===== src/rtl/csp_channel.sv =====
// csp_channel: single-slot four-phase bundled-data channel with independent sender/receiver FSMs.
// Optional CSP peek/probe outputs are enabled by defining CSP_CHANNEL_PEEK_EN.
module csp_channel #(
  parameter int WIDTH = 35
) (
  input  logic             clk,
  input  logic             rst,
  input  logic             s_req,
  input  logic [WIDTH-1:0] s_data,
  output logic             s_ack,
  output logic             r_req,
  output logic [WIDTH-1:0] r_data,
  input  logic             r_ack,
  output logic             full
`ifdef CSP_CHANNEL_PEEK_EN
  ,
  output logic             peek_valid,
  output logic [WIDTH-1:0] peek_data
`endif
);

  typedef enum logic {S_IDLE = 1'b0, S_ACK = 1'b1} snd_state_t;
  typedef enum logic [1:0] {R_IDLE = 2'd0, R_REQ = 2'd1, R_WAIT = 2'd2} rcv_state_t;

  snd_state_t       r_snd_state;
  snd_state_t       w_snd_nxt;
  rcv_state_t       r_rcv_state;
  rcv_state_t       w_rcv_nxt;
  logic             r_full;
  logic             r_sack;
  logic             r_rreq;
  logic [WIDTH-1:0] r_hold;
  logic             w_release;
  logic             w_load;
  logic             w_full_nxt;

  // Next-state logic; a release in the same edge lets the sender reload the slot directly.
  always_comb begin
    w_release  = (r_rcv_state == R_REQ) && r_ack;
    w_load     = (r_snd_state == S_IDLE) && s_req && (!r_full || w_release);
    w_snd_nxt  = r_snd_state;
    w_rcv_nxt  = r_rcv_state;
    w_full_nxt = r_full;

    case (r_snd_state)
      S_IDLE:  if (w_load) w_snd_nxt = S_ACK; else w_snd_nxt = S_IDLE;
      S_ACK:   if (!s_req) w_snd_nxt = S_IDLE; else w_snd_nxt = S_ACK;
      default: w_snd_nxt = S_IDLE;
    endcase

    case (r_rcv_state)
      R_IDLE:  if (r_full) w_rcv_nxt = R_REQ; else w_rcv_nxt = R_IDLE;
      R_REQ:   if (r_ack) w_rcv_nxt = R_WAIT; else w_rcv_nxt = R_REQ;
      R_WAIT:  if (!r_ack) w_rcv_nxt = R_IDLE; else w_rcv_nxt = R_WAIT;
      default: w_rcv_nxt = R_IDLE;
    endcase

    if (w_load) begin
      w_full_nxt = 1'b1;
    end else if (w_release) begin
      w_full_nxt = 1'b0;
    end else begin
      w_full_nxt = r_full;
    end
  end

  // State, handshake outputs and holding register.
  always_ff @(posedge clk or posedge rst) begin
    if (rst) begin
      r_snd_state <= S_IDLE;
      r_rcv_state <= R_IDLE;
      r_full      <= 1'b0;
      r_sack      <= 1'b0;
      r_rreq      <= 1'b0;
      r_hold      <= {WIDTH{1'b0}};
    end else begin
      r_snd_state <= w_snd_nxt;
      r_rcv_state <= w_rcv_nxt;
      r_full      <= w_full_nxt;
      r_sack      <= (w_snd_nxt == S_ACK);
      r_rreq      <= (w_rcv_nxt == R_REQ);
      if (w_load) begin
        r_hold <= s_data;
      end else begin
        r_hold <= r_hold;
      end
    end
  end

  assign s_ack  = r_sack;
  assign r_req  = r_rreq;
  assign r_data = r_hold;
  assign full   = r_full;

`ifdef CSP_CHANNEL_PEEK_EN
  assign peek_valid = r_full;
  assign peek_data  = r_hold;
`endif

endmodule


===== config.mk =====
export PLATFORM = ihp-sg13g2
export DESIGN_NAME = csp_channel
export DESIGN_NICKNAME = d
export VERILOG_FILES = /design/src/rtl/csp_channel.sv
export SDC_FILE = /design/constraint.sdc
export NUM_CORES = 1
export LEC_CHECK = 0
export BUFFER_PORTS_ARGS = -buffer_cell sg13g2_buf_2
export CORE_MARGIN = 30
export CORE_UTILIZATION = 44
export DETAILED_ROUTE_END_ITERATION = 10
export PLACE_DENSITY_LB_ADDON = 0.1
export SETUP_SLACK_MARGIN = 0.3
export SYNTH_ARGS = -nofsm -noshare
export SYNTH_HDL_FRONTEND = slang
export SYNTH_SLANG_ARGS = --single-unit

===== constraint.sdc =====
create_clock -name clk -period 2.39 [get_ports clk]
set_clock_uncertainty 0.15 [all_clocks]
set_input_delay 0.1195 -clock clk [delete_from_list [all_inputs] [get_ports clk]]
set_output_delay 0.1195 -clock clk [all_outputs]
set_load 0.01 [all_outputs]

==> impl_results.md <==
* Vias in the first global route at 1324
* YS warnings at 1
* Most common cell after layout, fill and taps aside: buf_2
* Setup TNS at 0 ps
* Top cell type's share of synthesized area at 0.672
* Final Net Count at between 200 and 300
* Core area at about 6300 um^2
* Global-route usage over all layers at 0.0503
* Fillers at ~280
* Yosys top cell by area: dfrbpq_1
* Top cell by count, worst path: buf_1
* Cells after Synth at ~90
* Max-cap violation count at 0
* Worst slew margin at 0.903
* Crit. Startpoint: r_ack
* Worst r2r src: r_rcv_state[0]
* Syn Area/Cell at 31.2 um^2
* Yosys reg bits at 39
* Crit end category: flip-flop
* Worst hold path type: flip-flop to flip-flop
* Post-Syn Nets at 130
* Largest net degree at the start of global routing at 9
* CTS Root Cell: buf_4
* Worst-path clk slew at about 40 ps
* Hold_buf cts at 38
* GR Overflow Total at 0
* Clock Tree Buf Depth at 2
* Crit path max-delay family: buffers and inverters
* Area after DPL at ~3400 um^2
* Antenna cells at 0
* DR vias at approximately 1200
* Layout area overhead at 47.8%
* Pwr dens at slightly below 600 nW/um^2
* WL per Instance at 32.0 um
* Peak supply drop at 7140 uV
* Die H at approximately 140 um
* Max Transition Viols Final at 0
* Sink Count at 39
* Ratio of cells with drive above 1 in the final layout at 0.412
* Iteration count of the initial detailed-routing pass at 3
* Total CTS buffers at 9
* CP startpoint kind: input pin
* Metal2 WL at 4100 um
* Status: completed
* Worst-Skew Late Latency at between 200 and 250 ps
* Final min period at 1710 ps
* Metal4 Wirelength at 17 um
* Vias/cell at around 5.2
* Worst EP arrival at 1660 ps
* CTS resizes at 0
* Starting Density at 0.450
* Hold Path Origin: r_rcv_state[1]
* Most frequent cells in the layout: buf_2, dfrbpq_1, dlygate4sd3_1
* Synth cell types at 13
* WS Path Type: input pin to flip-flop
* Post-CTS Setup Bufs at 0
* Highest routed layer: Metal4
* Sequential element share of the synthesized area at 0.672
* # Taps at 0
* DRC viols at 0
* Final Hold Vio Count at 0
* Metal3 wire length at a little under 3000 um
* Post-Syn Area at ~2800 um^2
* Leak pwr at 175 nW
* TritonCTS clock tree: done
* Max Clk Rate at 584 MHz
* Die area at roughly 20000 um^2
* Critical Path, Cell by Cell: dlygate4sd3_1 > buf_2 > nand3b_1 > a21oi_2 > buf_1 > buf_1 > mux2_1
* # port buffers at 76
* DR iter-0 viols at between 50 and 60
* Critical path's slowest cell: dlygate4sd3_1
* Bufs and invs on worst path at 4
* Final period utilization at 0.716
* CP required at ~2300 ps
* Ports at between 70 and 80
* Crit path largest cell delay at around 350 ps
* # H-tree levels at 3
* Global-route wire length before repair at about 10000 um
* DRT antenna net count at 0
* Worst-Margin Slew at between 200 and 250 ps
* Finished Cell Area at around 4200 um^2
* Routability cong. at 0.553
* Pins over their fanout limit at 0
* Die X at 140 um
* Worst Path Max Fanout at 8
* RSZ-0062 raised after global routing: false
* DP HPWL at ~5300 um
* Drt total wl at just over 7000 um
* Antenna violations before repair at 0
* Synth area leaders: dfrbpq_1, mux2_1, buf_16
* Setup violators final at 0
* Num rows at 21
==> routing by layer <==
metal,track usage,up-vias
Metal5,0,-
Metal1,-,608
Metal2,0.130,539
Metal3,0.0773,4
Metal4,0,0
==> final cells by class <==
type                       instances  area, um^2  area share
clock buffer                       9         131      0.0311
inverter                           1        5.44     0.00130
sequential                        39        1910       0.455
multi-input combinational         47         767       0.183
timing repair buffer             124        1380       0.329
clock inverter                     1        5.44     0.00130
==> cells by family (layout without fill, tap and decap cells) <==
family / count (synthesis) / after routing / synth area share
AOI/OAI and AO/OA: 2 / 2 / 0.00830
xor gates and xnor gates: 1 / 1 / 0.00511
buffers and inverters: 5 / 135 / 0.0581
DFF: 39 / 39 / 0.672
muxes: 35 / 35 / 0.227
and+or+nand+nor: 9 / 9 / 0.0300
==> synthesized netlist by cell type <==
| master | instances |
|---|---|
| a21oi_1 | 1 |
| and2_1 | 2 |
| mux2_1 | 30 |
| mux2_2 | 5 |
| buf_16 | 3 |
| inv_1 | 1 |
| dfrbpq_1 | 39 |
| buf_8 | 1 |
| nand3b_1 | 2 |
| xor2_1 | 1 |
| nand2b_1 | 3 |
| a21oi_2 | 1 |
| nand2_1 | 2 |
==> power by group <==
group          total [mW]  switching [mW]  internal (mW)
clock network       0.284           0.145          0.139
logic               0.748           0.294          0.454
registers            1.44           0.115           1.33
total                2.48           0.553           1.92
==> path summary, 6_finish.rpt <==
path | to | slack [ps] | depth (start not counted)
min in group asynchronous | r_data[14] | 360 | 3
max in group asynchronous | r_data[8] | 1170 | 5
worst max-delay path | r_data[12] | 680 | 7
worst max register to register | r_data[12] | 760 | 5
worst min register to register | r_rcv_state[0] | 140 | 1
worst min-delay path | r_rcv_state[0] | 140 | 1
==> per-stage QoR <==
| stage | util | hold slack (ps) | total power [mW] | setup WS [ps] | cells |
|---|---|---|---|---|---|
| after global routing | 0.664 | 168 | 2.60 | 599 | 221 |
| final | 0.664 | 138 | 2.48 | 679 | 221 |
| after global placement | 0.545 | 107 | 2.16 | 842 | 173 |
| after floorplan | - | 56.0 | 1.89 | 1230 | 91 |
| after detailed placement | 0.545 | 128 | 2.18 | 754 | 173 |
| after CTS | 0.664 | 140 | 2.50 | 680 | 221 |
==> worst reg2reg max path, delay by kind of cell (launching register included) <==
family	cells	stage delay (ps)
buf+inv	2	500
flops	1	230
simple gates	1	170
mux	1	210
compound gates	1	240
==> state kept, by name (all words and copies together), names as in the netlist <==
signal	flops
r_rcv_state	2
full	1
r_data	35
s_ack	1
Power figures use the tool's default switching activity.
